File: config.mk
export PLATFORM = asap7
export DESIGN_NAME = dmem_port_arbiter
export DESIGN_NICKNAME = d
export VERILOG_FILES = /design/src/rtl/dmem_arb_pkg.sv /design/src/rtl/dmem_arb_starve_cnt.sv /design/src/rtl/dmem_port_arbiter.sv
export SDC_FILE = /design/constraint.sdc
export NUM_CORES = 1
export LEC_CHECK = 0
export ABC_AREA = 0
export ABC_CLOCK_PERIOD_IN_PS = 308
export BUFFER_PORTS_ARGS = -buffer_cell BUFx3_ASAP7_75t_R
export CAP_MARGIN = 15
export CORE_MARGIN = 0.75
export CORE_UTILIZATION = 35
export CORNER = TC
export CTS_BUF_LIST = BUFx4_ASAP7_75t_R
export DETAILED_ROUTE_END_ITERATION = 6
export GPL_TIMING_DRIVEN = 0
export PLACE_DENSITY = 0.71
export SLEW_MARGIN = 0
export SYNTH_ARGS = -nofsm -noshare
export SYNTH_HDL_FRONTEND = slang
export SYNTH_SLANG_ARGS = --single-unit
File: constraint.sdc
# times in ps, capacitances in fF
create_clock -name clk -period 308 [get_ports clk]
set_clock_uncertainty 20 [all_clocks]
set_input_delay 61.6 -clock clk [delete_from_list [all_inputs] [get_ports clk]]
set_output_delay 61.6 -clock clk [all_outputs]
set_load 5 [all_outputs]
File: src/rtl/dmem_arb_pkg.sv
// Shared types for the data-memory port arbiter: owner tags, access-size
// encoding, the pipelined command record and the alignment check.
package dmem_arb_pkg;

   localparam int CMD_AW = 32;

   typedef enum logic [1:0] {
      OWN_NONE = 2'd0,
      OWN_IF   = 2'd1,
      OWN_D    = 2'd2
   } owner_e;

   typedef logic [1:0] size_t;

   localparam size_t SZ_WORD = 2'd0;
   localparam size_t SZ_HALF = 2'd1;
   localparam size_t SZ_BYTE = 2'd2;

   typedef struct packed {
      logic [CMD_AW-1:0] addr;
      logic              we;
      logic              re;
      size_t             size;
      logic [31:0]       wdata;
      owner_e            owner;
      logic              err;
   } cmd_t;

   // Idle command: no strobes, no owner; also the reset value of stage B.
   localparam cmd_t CMD_IDLE = '{addr: '0, we: 1'b0, re: 1'b0, size: SZ_WORD,
                                 wdata: '0, owner: OWN_NONE, err: 1'b0};

   // Words need addr[1:0]==0, halves need addr[0]==0, bytes always fit.
   function automatic logic misaligned(input size_t size, input logic [1:0] addr_lo);
      logic bad;
      bad = 1'b0;
      if (size == SZ_WORD) begin
         bad = (addr_lo != 2'b00);
      end else if (size == SZ_HALF) begin
         bad = addr_lo[0];
      end
      return bad;
   endfunction

endpackage

File: src/rtl/dmem_arb_starve_cnt.sv
// Fetch starvation counter: counts consecutive cycles in which fetch is
// requesting but data wins, and forces a fetch grant at STARVE_LIMIT.
// Only built when DMEM_ARB_ANTISTARVE_EN is defined.
module dmem_arb_starve_cnt #(
   parameter int STARVE_LIMIT = 4
) (
   input  logic clk,
   input  logic rst_n,
   input  logic if_req,
   input  logic d_win,
   output logic force_if
);

   localparam int CW = $clog2(STARVE_LIMIT + 1);
   localparam logic [CW-1:0] LIMIT = CW'(STARVE_LIMIT);

   logic [CW-1:0] cnt_q, cnt_d;

   // Count denied fetch cycles (saturating); any other cycle clears the count.
   always_comb begin
      cnt_d = '0;
      if (if_req && d_win) begin
         cnt_d = (cnt_q == LIMIT) ? cnt_q : cnt_q + 1'b1;
      end
   end

   // Counter state register.
   always_ff @(posedge clk or negedge rst_n) begin
      if (!rst_n) begin
         cnt_q <= '0;
      end else begin
         cnt_q <= cnt_d;
      end
   end

   assign force_if = if_req && (cnt_q == LIMIT);

endmodule

File: src/rtl/dmem_port_arbiter.sv
// Two-requester arbiter sharing the single-ported data memory between fetch
// and the MEM stage. Grant in stage A, memory access from the command
// register in stage B, response pulse to the owner in stage C.
// Optional: DMEM_ARB_ANTISTARVE_EN enables the fetch anti-starvation counter.
module dmem_port_arbiter
   import dmem_arb_pkg::*;
#(
   parameter int STARVE_LIMIT = 4,
   parameter int AW           = 32
) (
   input  logic          clk,
   input  logic          rst_n,
   input  logic          if_req,
   input  logic [AW-1:0] if_addr,
   output logic          if_gnt,
   output logic          if_rvalid,
   output logic [31:0]   if_rdata,
   input  logic          d_req,
   input  logic          d_we,
   input  logic          d_half,
   input  logic          d_byte,
   input  logic [AW-1:0] d_addr,
   input  logic [31:0]   d_wdata,
   output logic          d_gnt,
   output logic          d_rvalid,
   output logic [31:0]   d_rdata,
   output logic          d_err,
   output logic [AW-1:0] mem_addr,
   output logic          mem_write,
   output logic          mem_read,
   output logic          mem_half,
   output logic          mem_byte,
   output logic [31:0]   mem_wdata,
   input  logic [31:0]   mem_rdata
);

   size_t       d_size;
   logic        d_misal;
   logic        force_if;
   logic        d_win;
   logic        if_win;
   logic        cmd_active;
   cmd_t        cmd_d, cmd_q;
   owner_e      rsp_owner_d, rsp_owner_q;
   logic [31:0] rsp_rdata_d, rsp_rdata_q;
   logic        rsp_err_d, rsp_err_q;

`ifdef DMEM_ARB_ANTISTARVE_EN
   dmem_arb_starve_cnt #(
      .STARVE_LIMIT (STARVE_LIMIT)
   ) u_starve_cnt (
      .clk      (clk),
      .rst_n    (rst_n),
      .if_req   (if_req),
      .d_win    (d_win),
      .force_if (force_if)
   );
`else
   // Strict data priority; the limit is only consulted with anti-starvation.
   assign force_if = 1'b0 && (STARVE_LIMIT > 0);
`endif

   // Size decode: byte dominates, so the illegal half+byte pair acts as byte.
   always_comb begin
      d_size = SZ_WORD;
      if (d_byte) begin
         d_size = SZ_BYTE;
      end else if (d_half) begin
         d_size = SZ_HALF;
      end
   end

   assign d_misal = misaligned(d_size, d_addr[1:0]);

   // Data wins unless fetch is being forced; no grants while in reset.
   assign d_win  = rst_n && d_req && !force_if;
   assign if_win = rst_n && if_req && !d_win;
   assign d_gnt  = d_win;
   assign if_gnt = if_win;

   // Stage A: build the command for the winner; misaligned data becomes an
   // idle command carrying the error tag so response order is kept.
   always_comb begin
      cmd_d = CMD_IDLE;
      if (d_win) begin
         cmd_d.owner = OWN_D;
         if (d_misal) begin
            cmd_d.err = 1'b1;
         end else begin
            cmd_d.addr  = CMD_AW'(d_addr);
            cmd_d.we    = d_we;
            cmd_d.re    = !d_we;
            cmd_d.size  = d_size;
            cmd_d.wdata = d_we ? d_wdata : 32'h0;
         end
      end else if (if_win) begin
         cmd_d.owner = OWN_IF;
         cmd_d.addr  = CMD_AW'(if_addr);
         cmd_d.re    = 1'b1;
         cmd_d.size  = SZ_WORD;
      end
   end

   // Command register feeding the memory in stage B.
   always_ff @(posedge clk or negedge rst_n) begin
      if (!rst_n) begin
         cmd_q <= CMD_IDLE;
      end else begin
         cmd_q <= cmd_d;
      end
   end

   assign cmd_active = cmd_q.re || cmd_q.we;
   assign mem_addr   = cmd_q.addr[AW-1:0];
   assign mem_read   = cmd_q.re;
   assign mem_write  = cmd_q.we;
   assign mem_half   = cmd_active && (cmd_q.size == SZ_HALF);
   assign mem_byte   = cmd_active && (cmd_q.size == SZ_BYTE);
   assign mem_wdata  = cmd_q.wdata;

   // Stage B capture: read data only for loads, so stores and errors return 0.
   always_comb begin
      rsp_owner_d = cmd_q.owner;
      rsp_err_d   = cmd_q.err;
      rsp_rdata_d = cmd_q.re ? mem_rdata : 32'h0;
   end

   // Response register driving stage C.
   always_ff @(posedge clk or negedge rst_n) begin
      if (!rst_n) begin
         rsp_owner_q <= OWN_NONE;
         rsp_err_q   <= 1'b0;
         rsp_rdata_q <= 32'h0;
      end else begin
         rsp_owner_q <= rsp_owner_d;
         rsp_err_q   <= rsp_err_d;
         rsp_rdata_q <= rsp_rdata_d;
      end
   end

   assign if_rvalid = (rsp_owner_q == OWN_IF);
   assign d_rvalid  = (rsp_owner_q == OWN_D);
   assign if_rdata  = if_rvalid ? rsp_rdata_q : 32'h0;
   assign d_rdata   = d_rvalid ? rsp_rdata_q : 32'h0;
   assign d_err     = d_rvalid && rsp_err_q;

endmodule

* After elaboration in Yosys (flattened, before gate mapping)
Index checks and enable logic that the tools add are counted.
Storage, ports and cells: output and inout port bits 137, bits in registers 106, input port bits 135
Cells by class: reductions and logical operators 11, muxes and demuxes 19, equal/unequal tests 5
Operator list (count):
- 32-bit 2-to-1 mux | 7
- 68-bit 2-to-1 mux | 1
- 1-bit 2-to-1 mux | 7
- 2-bit by 1-bit == test with 1-bit output, second input constant | 3
- 1-bit logical AND | 6
- 3-bit 2-to-1 mux | 2
- 2-bit == test, second input constant | 2
- 2-bit 2-to-1 mux | 2
- 1-bit zero test | 2
- 2-bit zero test | 1
- 2-bit nonzero test | 1
- 1-bit logical OR | 1

* Depth between registers and ports, before layout
Gate-level depths: netlist of the first run.
depth in word-level cells 7, gate-level depth with buffers 5, mapped depth without buffers 3

* Worst setup path before layout of the first run
OpenSTA, ideal clock, no wires.
path kind reg-to-output, start reg rsp_owner_q[1], end out if_rdata[10], stages on the path, launching flop included 6, setup slack 37.2 ps, data arrival time 189.2 ps, buffers on the path 2, cell sequence DFFASRHQNx1 INVx1 OR2x2 BUFx2 BUFx2 NOR2x1
On the way: longest elaborated chain between the ends 2
Ends and longest elaborated chain:
- start: declaration | RTL line dmem_port_arbiter.sv:44 | owner_e rsp_owner_d, rsp_owner_q;
- start signal: assignment | RTL line dmem_port_arbiter.sv:135 | rsp_owner_q <= rsp_owner_d;
- 2-bit by 1-bit == test with 1-bit output | RTL line dmem_port_arbiter.sv:141 | assign if_rvalid = (rsp_owner_q == OWN_IF);
- 32-bit 2-to-1 mux | RTL line dmem_port_arbiter.sv:143 | assign if_rdata = if_rvalid ? rsp_rdata_q : 32'h0;
- end: declaration | RTL line dmem_port_arbiter.sv:17 | output logic [31:0] if_rdata,
No other way between the ends.

* Final worst setup path of the first run
start reg rsp_owner_q[0], end out if_rdata[21]
Same word-level chain as after synthesis.

==> results of run 1 <==
-- cells in the final DEF, fill, tap and decap left out, drive strengths merged --
master     instances
AND4               1
AO32               3
INV               84
NAND2              2
AOI21              1
AO33              30
OA21               1
BUF              503
OR2                1
AO21              33
AND2              36
CKINVDC            1
OA211             32
AND3              35
DFFASRHQN        106
TIEHI            106
NOR2              65
-- power breakdown --
part | internal, mW | total, mW | leakage [nW] | switching, mW
registers | 0.272 | 0.283 | 15.8 | 0.0106
clock network | 0.0680 | 0.208 | 1.75 | 0.140
logic | 0.126 | 0.240 | 94.1 | 0.114
total | 0.466 | 0.731 | 112 | 0.265
-- registers in the layout, indices dropped and copies added, names as in the netlist --
signal	flops
mem_addr	32
mem_wdata	32
rsp_rdata_q	32
cmd_q	2
rsp_owner_d	2
rsp_owner_q	2
mem_read	1
mem_write	1
rsp_err_d	1
rsp_err_q	1
-- cell families after synthesis --
kind of cell | Yosys count
compound gates | 100
other cells | 1
buf+inv | 185
flops | 106
simple gates | 140
-- final cells by class --
type	instances	area [um2]
repair buffers	389	35.0
well taps	108	3.15
tie cells	106	4.64
inverters	79	3.50
clock inverters	6	0.700
clock buffers	10	1.02
fillers	1133	92.5
multi-input cells	240	25.4
plain buffers	104	8.82
flip-flops and latches	106	40.2
-- Yosys cell counts --
library cell	number	area (um2)
NAND2x1	2	0.175
AND3x1	35	3.06
INVx1	79	3.46
AO21x1	9	0.787
BUFx12f	1	0.262
OA211x2	32	3.73
AO33x2	30	4.37
BUFx6f	3	0.437
BUFx3	3	0.262
AO32x1	3	0.350
AND2x4	2	0.292
OA21x2	1	0.102
DFFASRHQNx1	106	40.2
AND2x2	34	2.97
AND4x1	1	0.102
OR2x2	1	0.0875
NOR2x1	65	5.69
AOI21x1	1	0.117
AO21x2	24	2.45
BUFx2	99	7.22
TIEHIx1	1	0.0437
-- what timing repair did --
action                                  CTS  global route
setup buffers                             3             6
pin swaps                                 1             1
gates cloned                              4             0
gates resized for setup                  69            19
hold buffers                             51            53
endpoints found under the setup margin   70            69
hold endpoints to repair                104            53
-- worst max-delay path, delay by kind of cell, from the launching register on --
kind	cells	cell delay, ps
and+or+nand+nor	2	54
DFF	1	76
buffers and inverters	2	49
-- worst max path at each step --
stage | from | to | slack (ps) | cells past startpoint
6_report | rsp_owner_q[0] | if_rdata[21] | -23 | 4
5_1_grt | rsp_owner_q[0] | d_rdata[3] | -34 | 4
4_1_cts | rsp_owner_q[0] | d_rdata[9] | -24 | 4
3_5_place_dp | rst_n | d_gnt | -71 | 6
3_3_place_gp | rst_n | d_gnt | -121 | 5
2_1_floorplan | rsp_owner_q[1] | if_rdata[10] | 37 | 5
-- metal layers --
layer / vias to the layer above / GRT usage / share of wire
M6: 0 / 0 / 0
M4: 143 / 0.0396 / 0.12
M7: - / 0 / 0
M5: 0 / 0.0464 / 0.065
M2: 3528 / 0.185 / 0.32
M3: 505 / 0.185 / 0.49
M1: 2578 / - / -
==> reports/metrics.csv, run 1 <==
metric,value,unit
hp-class,input port to register,
worst_pin_slew,211,ps
reg2reg_slack,85,ps
clock_sinks,106,
r2r-end,rsp_rdata_q[6],
route.vias.total,6754,
die_w,16.3,um
holdCritStartpoint,d_addr[15],
dieArea,264,um2
hold_ws,3.90,ps
cts_root_buffer,BUFx4,
dp.final_hpwl,1510,um
place_area,108,um2
crit_required,226,ps
std_cell_rows,54,
p_total,731,uW
wl_m3,1030,um
vdd_drop_max,2200,uV
ys_types,21,
wl_m4,247,um
vias_per_cell,5.88,
gp_congestion,0.560,
synth_compound_area_frac,0.156,
synth_xor_area_frac,0,
drtIter0Drc,153,
start_util,0.354,
numCtsBuffers,9,
synth_comb_area_leader,simple AND/OR/NAND/NOR gates,
syn_avg_cell_area,0.143,um2
status,"complete, but fails checks",
core_area,215,um2
powerDensity,5970,nW/um2
post-route-period-util,1.07,
final_cells,1148,
cp-start-kind,register,
yosysWarnings,1,
synthAdderAreaFrac,0,
gr-total-overflow,0,
finalCriticalPeriod,331,ps
areaGrowthSynthToFinish,60.7,%
p_leak,112,nW
synth.ff_latch_count,106,
fin_util,0.569,
clock_latency,66,ps
fin_ws,-22.6,ps
ant_nets,0,
drc,0,
cts_tree,built,
drive_gt1_frac,0.629,
numPortBuffers,270,
syn_area,76.2,um2
drv_cap,0,
routed_wirelength,2090,um
rsz0062_at_grt,true,
r2r_cells,4,
fmax,3.02,GHz
slew_headroom,0.341,
tns,-1246,ps
reg2reg_from,mem_read,
dpl_worst_slack,-70.6,ps
wire_per_inst,1.82,um
violations,setup timing,
clk_pin_slew,34,ps
syn_inst,532,
grt_pass1_wl,3090,um
wirelength_m2,673,um
cp_max_fo,10,
pin_count,272,
die_h,16.3,um
cp-end-kind,primary output,
hold_viol_final,0,
worstPathCellList,OR2x6 -> BUFx12f -> NOR2x1 -> BUFx3,
yosysSeqAreaShare,0.528,
path_class,register to primary output,
setup_viol,67,
slowest_delay,76,ps
final_area,122,um2
critPathArrivalTime,249,ps
grt_util_all_layers,0.0924,
hold_end,mem_addr[15],
diodes,0,
grt_pass1_vias,6290,
final_max_slew_viol_count,0,
htreeDepth,3,
worstHoldPathCells,3,
first_pass_iters,4,
cp_slowest_cell,DFFASRHQNx1,
grt_max_degree,42,
clockBufferDepth,2,
synthSimpleGateAreaFrac,0.163,
dp.cells,1017,
finalNetCount,1170,
Note: power is estimated with default switching activity, not from simulation.
==> run 2: changes to the inputs <==
==> constraint.sdc (replaced) <==
# times in ps, capacitances in fF
create_clock -name clk -period 308 [get_ports clk]
set_clock_uncertainty 20 [all_clocks]
set_input_delay 15.4 -clock clk [delete_from_list [all_inputs] [get_ports clk]]
set_output_delay 15.4 -clock clk [all_outputs]
set_load 5 [all_outputs]
==> reports/metrics.csv, run 2 (synthesis results as in run 1) <==
metric,value,unit,change
crit_required,273,ps,+46 ps
finalCriticalPeriod,298,ps,-33.0 ps
areaGrowthSynthToFinish,87.2,%,
pin_count,272,,unchanged
diodes,0,,unchanged
cp-start-kind,input port,,
dieArea,264,um2,unchanged
core_area,215,um2,unchanged
worst_pin_slew,186,ps,-25.2 ps
final_max_slew_viol_count,0,,unchanged
numCtsBuffers,9,,unchanged
clock_latency,67,ps,about the same
start_util,0.354,,unchanged
drive_gt1_frac,0.703,,+0.0737
path_class,input port to primary output,,
hold_viol_final,0,,unchanged
ant_nets,0,,unchanged
grt_pass1_wl,3250,um,+5.0%
cts_tree,built,,
cp-end-kind,primary output,,
setup_viol,0,,-100%
status,finished clean,,
dpl_worst_slack,-19.0,ps,+51.6 ps
seq_area,40.2,um2,unchanged
gr-total-overflow,0,,unchanged
grt.busiest_layer,M3,,
powerDensity,5560,nW/um2,-6.9%
wire_per_inst,1.69,um,-7.2%
die_h,16.3,um,unchanged
fin_ws,10.4,ps,+33.0 ps
routed_wirelength,2490,um,+19%
drc,0,,unchanged
numPortBuffers,270,,unchanged
slew_headroom,0.420,,+0.0787
critPathArrivalTime,262,ps,+13 ps
route.vias.total,8392,,+24%
drtIter0Drc,165,,+7.8%
vdd_drop_max,2400,uV,+9.0%
cp_max_fo,38,,+28
drv_cap,0,,unchanged
grt_use_m4,0.0366,,-0.00299
clockBufferDepth,2,,unchanged
die_w,16.3,um,unchanged
use_m3,0.203,,+0.0183
vias_per_cell,5.70,,-3.2%
hp-class,input port to register,,
finalNetCount,1495,,+28%
grt_max_degree,40,,-4.8%
grt_util_all_layers,0.0957,,+0.00321
fin_util,0.663,,+0.0939
layout_common_cells,"BUFx2 (531), BUFx3 (275), DFFASRHQNx1 (106), TIEHIx1 (106), INVx1 (79)",,
p_leak,131,nW,+17%
fmax,3.36,GHz,+11%
std_cell_rows,54,,unchanged
nFillCells,1025,,-9.5%
post-route-period-util,0.966,,-0.107
htreeDepth,3,,unchanged
first_pass_iters,4,,unchanged
p_total,793,uW,+8.5%
clk_pin_slew,31,ps,-3 ps
gp_congestion,0.560,,unchanged
postCtsSetupBuffers,0,,-3
multiInputGateArea,24.4,um2,-3.9%
use_m2,0.186,,+0.000937
final_common_cell,BUFx2,,
grt_pass1_vias,7080,,+13%
clock_sinks,106,,unchanged
cts_root_buffer,BUFx4,,
dp.final_hpwl,1510,um,unchanged
==> run 2: changes by cell type in the layout (fill, tap and decap cells not counted), sizes merged <==
cell | previous run | this run
BUF | 503 | 828
==> run 2: cell type report <==
class	count	area share
clock inverters	6	0.00491
flip-flops and latches	106	0.282
plain buffers	105	0.0589
repair buffers	713	0.397
well taps	108	0.0221
multi-input cells	240	0.171
inverters	79	0.0242
tie cells	106	0.0325
clock buffers	10	0.00716
==> run 2: path summary, 6_finish.rpt <==
path                                startpoint              end  slack, ps  cells after the start
max in group asynchronous                rst_n     mem_addr[20]        120                      7
worst min-delay path                      d_we         mem_read          3                      6
worst min register to register  rsp_owner_d[1]   rsp_owner_q[1]         23                      1
worst max register to register        mem_read  rsp_rdata_q[22]         93                      4
min in group asynchronous                rst_n    mem_wdata[30]          3                      6
worst max-delay path                     rst_n            d_gnt         10                     10
==> run 2: stage by stage <==
stage	setup TNS [ps]	instances	instance area, um2	hold slack [ps]
CTS	-150	1243	126	-45.1
global placement	-4133	1015	108	16.4
floorplan	0	637	80.7	-25.8
finish	0	1473	143	2.98
detailed placement	-847	1017	108	16.4
global route	-12.6	1473	143	1.23
==> run 2: report_power, final <==
| group | switching, mW | internal [mW] | total [mW] |
|---|---|---|---|
| Sequential | 0.00955 | 0.272 | 0.282 |
| Combinational | 0.132 | 0.168 | 0.300 |
| Clock | 0.142 | 0.0680 | 0.210 |
==> run 2: what timing repair did <==
| action | 4_1_cts | 5_1_grt |
|---|---|---|
| endpoints found under the hold margin | 147 | 79 |
| gates resized for setup | 10 | 9 |
| endpoints found under the setup margin | 60 | 60 |
| gates cloned | 0 | 2 |
| hold buffers | 210 | 229 |
==> run 2: critical path, stage by stage <==
cell and delay (ps):
BUFx2 15, BUFx2 18, BUFx2 18, BUFx3 16, BUFx2 22, BUFx24 30, BUFx6f 33, AND2x4 28
BUFx12f 23, BUFx3 24
==> run 2: layer usage <==
| metal | vias up | wire length (um) |
|---|---|---|
| M1 | 3228 | - |
| M2 | 4349 | 755 |
| M3 | 662 | 1300 |
| M4 | 153 | 289 |
| M5 | 0 | 140 |
| M6 | 0 | 0 |
| M7 | - | 0 |
==> run 3: changes to the inputs <==
Settings changed: ABC_AREA 0 to 1.
==> reports/metrics.csv, run 3 <==
metric,value,unit,change
status,"complete, but fails checks",,
violations,hold timing,,
die_w,16.3,um,about the same
layout_common_cells,"BUFx2 (556), BUFx3 (285), INVx1 (141)",,
fin_ws,8.42,ps,-2.01 ps
cp-start-kind,register,,
worst_pin_slew,135,ps,-50.1 ps
seq_area,40.2,um2,unchanged
slew_headroom,0.577,,+0.157
numPortBuffers,271,,+0.37%
crit_required,273,ps,about the same
ys_types,15,,-29%
wl_m4,322,um,+11%
r2r_cells,4,,unchanged
hp-class,input port to register,,
numCtsBuffers,9,,unchanged
hold_ws,-41.6,ps,-44.6 ps
yosysMostFrequentCell,INVx1,,
worstHoldPathCells,4,,-2
htreeDepth,3,,unchanged
cts_tree,built,,
final_max_slew_viol_count,0,,unchanged
nFillCells,1038,,+1.3%
grt_util_all_layers,0.0894,,-0.00630
grt_pass1_wl,3050,um,-6.2%
yosys-top-cells-count,"INVx1 (143), DFFASRHQNx1 (106), BUFx2 (79), AND3x1 (68), NAND2x1 (68)",,
drv_cap,0,,unchanged
clock_latency,67,ps,about the same
dpl_worst_slack,53.9,ps,+72.9 ps
routed.top_layer,M5,,
syn_inst,586,,+10%
areaGrowthSynthToFinish,91.5,%,
r2r-end,rsp_rdata_q[24],,
synth_top_area_frac,0.527,,-0.000605
post-route-period-util,0.973,,+0.00652
cts_root_buffer,BUFx4,,
vias_per_cell,5.11,,-10%
finalCriticalPeriod,300,ps,+2.01 ps
synth_ff_type,DFFASRHQNx1,,
cp_max_fo,10,,-74%
yosysWarnings,1,,unchanged
drive_gt1_frac,0.619,,-0.0839
grt_max_degree,42,,+5.0%
diodes,0,,unchanged
synth.ff_latch_count,106,,unchanged
grt_pass1_vias,6702,,-5.3%
routed_wirelength,2340,um,-5.8%
synth_area_leaders,"DFFASRHQNx1 (53%), INVx1 (8.2%), AND3x1 (7.8%)",,
drc,0,,unchanged
synth_area_leader_cell,DFFASRHQNx1,,
dieArea,264,um2,about the same
powerDensity,5320,nW/um2,-4.2%
reg2reg_from,mem_read,,
wl_m3,1220,um,-6.1%
hold_viol_final,11,,+11
hold_end,mem_addr[2],,
wire_per_inst,1.49,um,-12%
core_area,215,um2,unchanged
wirelength_m2,706,um,-6.5%
critPathLaunch,rsp_owner_q[1],,
ant_nets,0,,unchanged
path_class,register to primary output,,
yosysSeqAreaShare,0.527,,-0.000605
place_area,109,um2,+0.27%
finalNetCount,1596,,+6.8%
final_common_cell,BUFx2,,
reg2reg_slack,86,ps,-7 ps
cp-end-kind,primary output,,
gp_congestion,0.545,,-2.8%
clock_sinks,106,,unchanged
clockBufferDepth,2,,unchanged
drtIter0Drc,127,,-23%
final_area,146,um2,+2.4%
fmax,3.34,GHz,-0.67%
std_cell_rows,54,,unchanged
start_util,0.355,,+0.000409
vdd_drop_max,2330,uV,-2.9%
dp.final_hpwl,1380,um,-8.5%
multiInputGateArea,22.4,um2,-8.5%
holdCritStartpoint,d_addr[2],,
async_flop_share,1.00,,unchanged
syn_avg_cell_area,0.130,um2,-9.1%
syn_area,76.2,um2,+0.12%
first_pass_iters,4,,unchanged
gr-total-overflow,0,,unchanged
route.vias.total,8036,,-4.2%
setup_viol,0,,unchanged
die_h,16.3,um,about the same
pin_count,272,,unchanged
clk_pin_slew,33,ps,+2 ps
p_leak,136,nW,+3.9%
critPathArrivalTime,264,ps,+2 ps
-- run 3: final cells by class --
cell class	count	area share
repair buffers	759	0.411
clock buffers	9	0.00629
tie cells	106	0.0318
clock inverters	7	0.00599
plain buffers	92	0.0509
inverters	145	0.0438
well taps	108	0.0216
flip-flops and latches	106	0.275
multi-input cells	242	0.153
-- run 3: repair_timing --
action                                  in CTS  in global routing
endpoints found under the hold margin      209                 75
endpoints found under the setup margin      59                 58
hold buffers                               219                265
setup buffers                                1                  1
resized for setup                            5                  5
-- run 3: where the power goes --
| part | internal [mW] | total, mW | switching, mW | leakage (nW) |
|---|---|---|---|---|
| Combinational | 0.156 | 0.288 | 0.131 | 119 |
| Clock | 0.0661 | 0.215 | 0.149 | 1.86 |
| Sequential | 0.268 | 0.274 | 0.00574 | 15.8 |
| Total | 0.491 | 0.777 | 0.286 | 136 |
-- run 3: how the worst max path moves through the flow --
stage	endpoint	slack, ps	cells past startpoint
after floorplan	d_rdata[0]	83	3
after global placement	mem_addr[19]	-56	6
after detailed placement	mem_addr[19]	54	6
after CTS	if_rdata[26]	-0.9	5
after global routing	if_rdata[9]	-1	4
final	if_rdata[9]	8	4
-- run 3: cells by family after synthesis --
| group | Yosys count | synth area share |
|---|---|---|
| flops | 106 | 0.527 |
| other cells | 1 | 0.000574 |
| compound gates | 35 | 0.0535 |
| buf+inv | 237 | 0.179 |
| simple gates | 207 | 0.240 |
-- run 3: through the flow --
stage / util / std cells / TNS (ps) / total power, mW
floorplan: - / 691 / 0 / 0.386
global route: 0.679 / 1574 / -1.33 / 0.805
global placement: 0.501 / 1070 / -3259 / 0.465
CTS: 0.588 / 1308 / -0.894 / 0.723
finish: 0.679 / 1574 / 0 / 0.777
detailed placement: 0.505 / 1072 / 0 / 0.469
-- run 3: critical path: stages, from the launching register on --
cell and delay (ps):
DFFASRHQNx1 80, BUFx3 29, BUFx2 30, AND3x1 30, BUFx3 25
-- run 3: layer usage --
| metal | vias up | GRT usage |
|---|---|---|
| M7 | - | 0 |
| M1 | 3270 | - |
| M4 | 130 | 0.0508 |
| M5 | 0 | 0.0289 |
| M2 | 4048 | 0.176 |
| M6 | 0 | 0 |
| M3 | 588 | 0.183 |
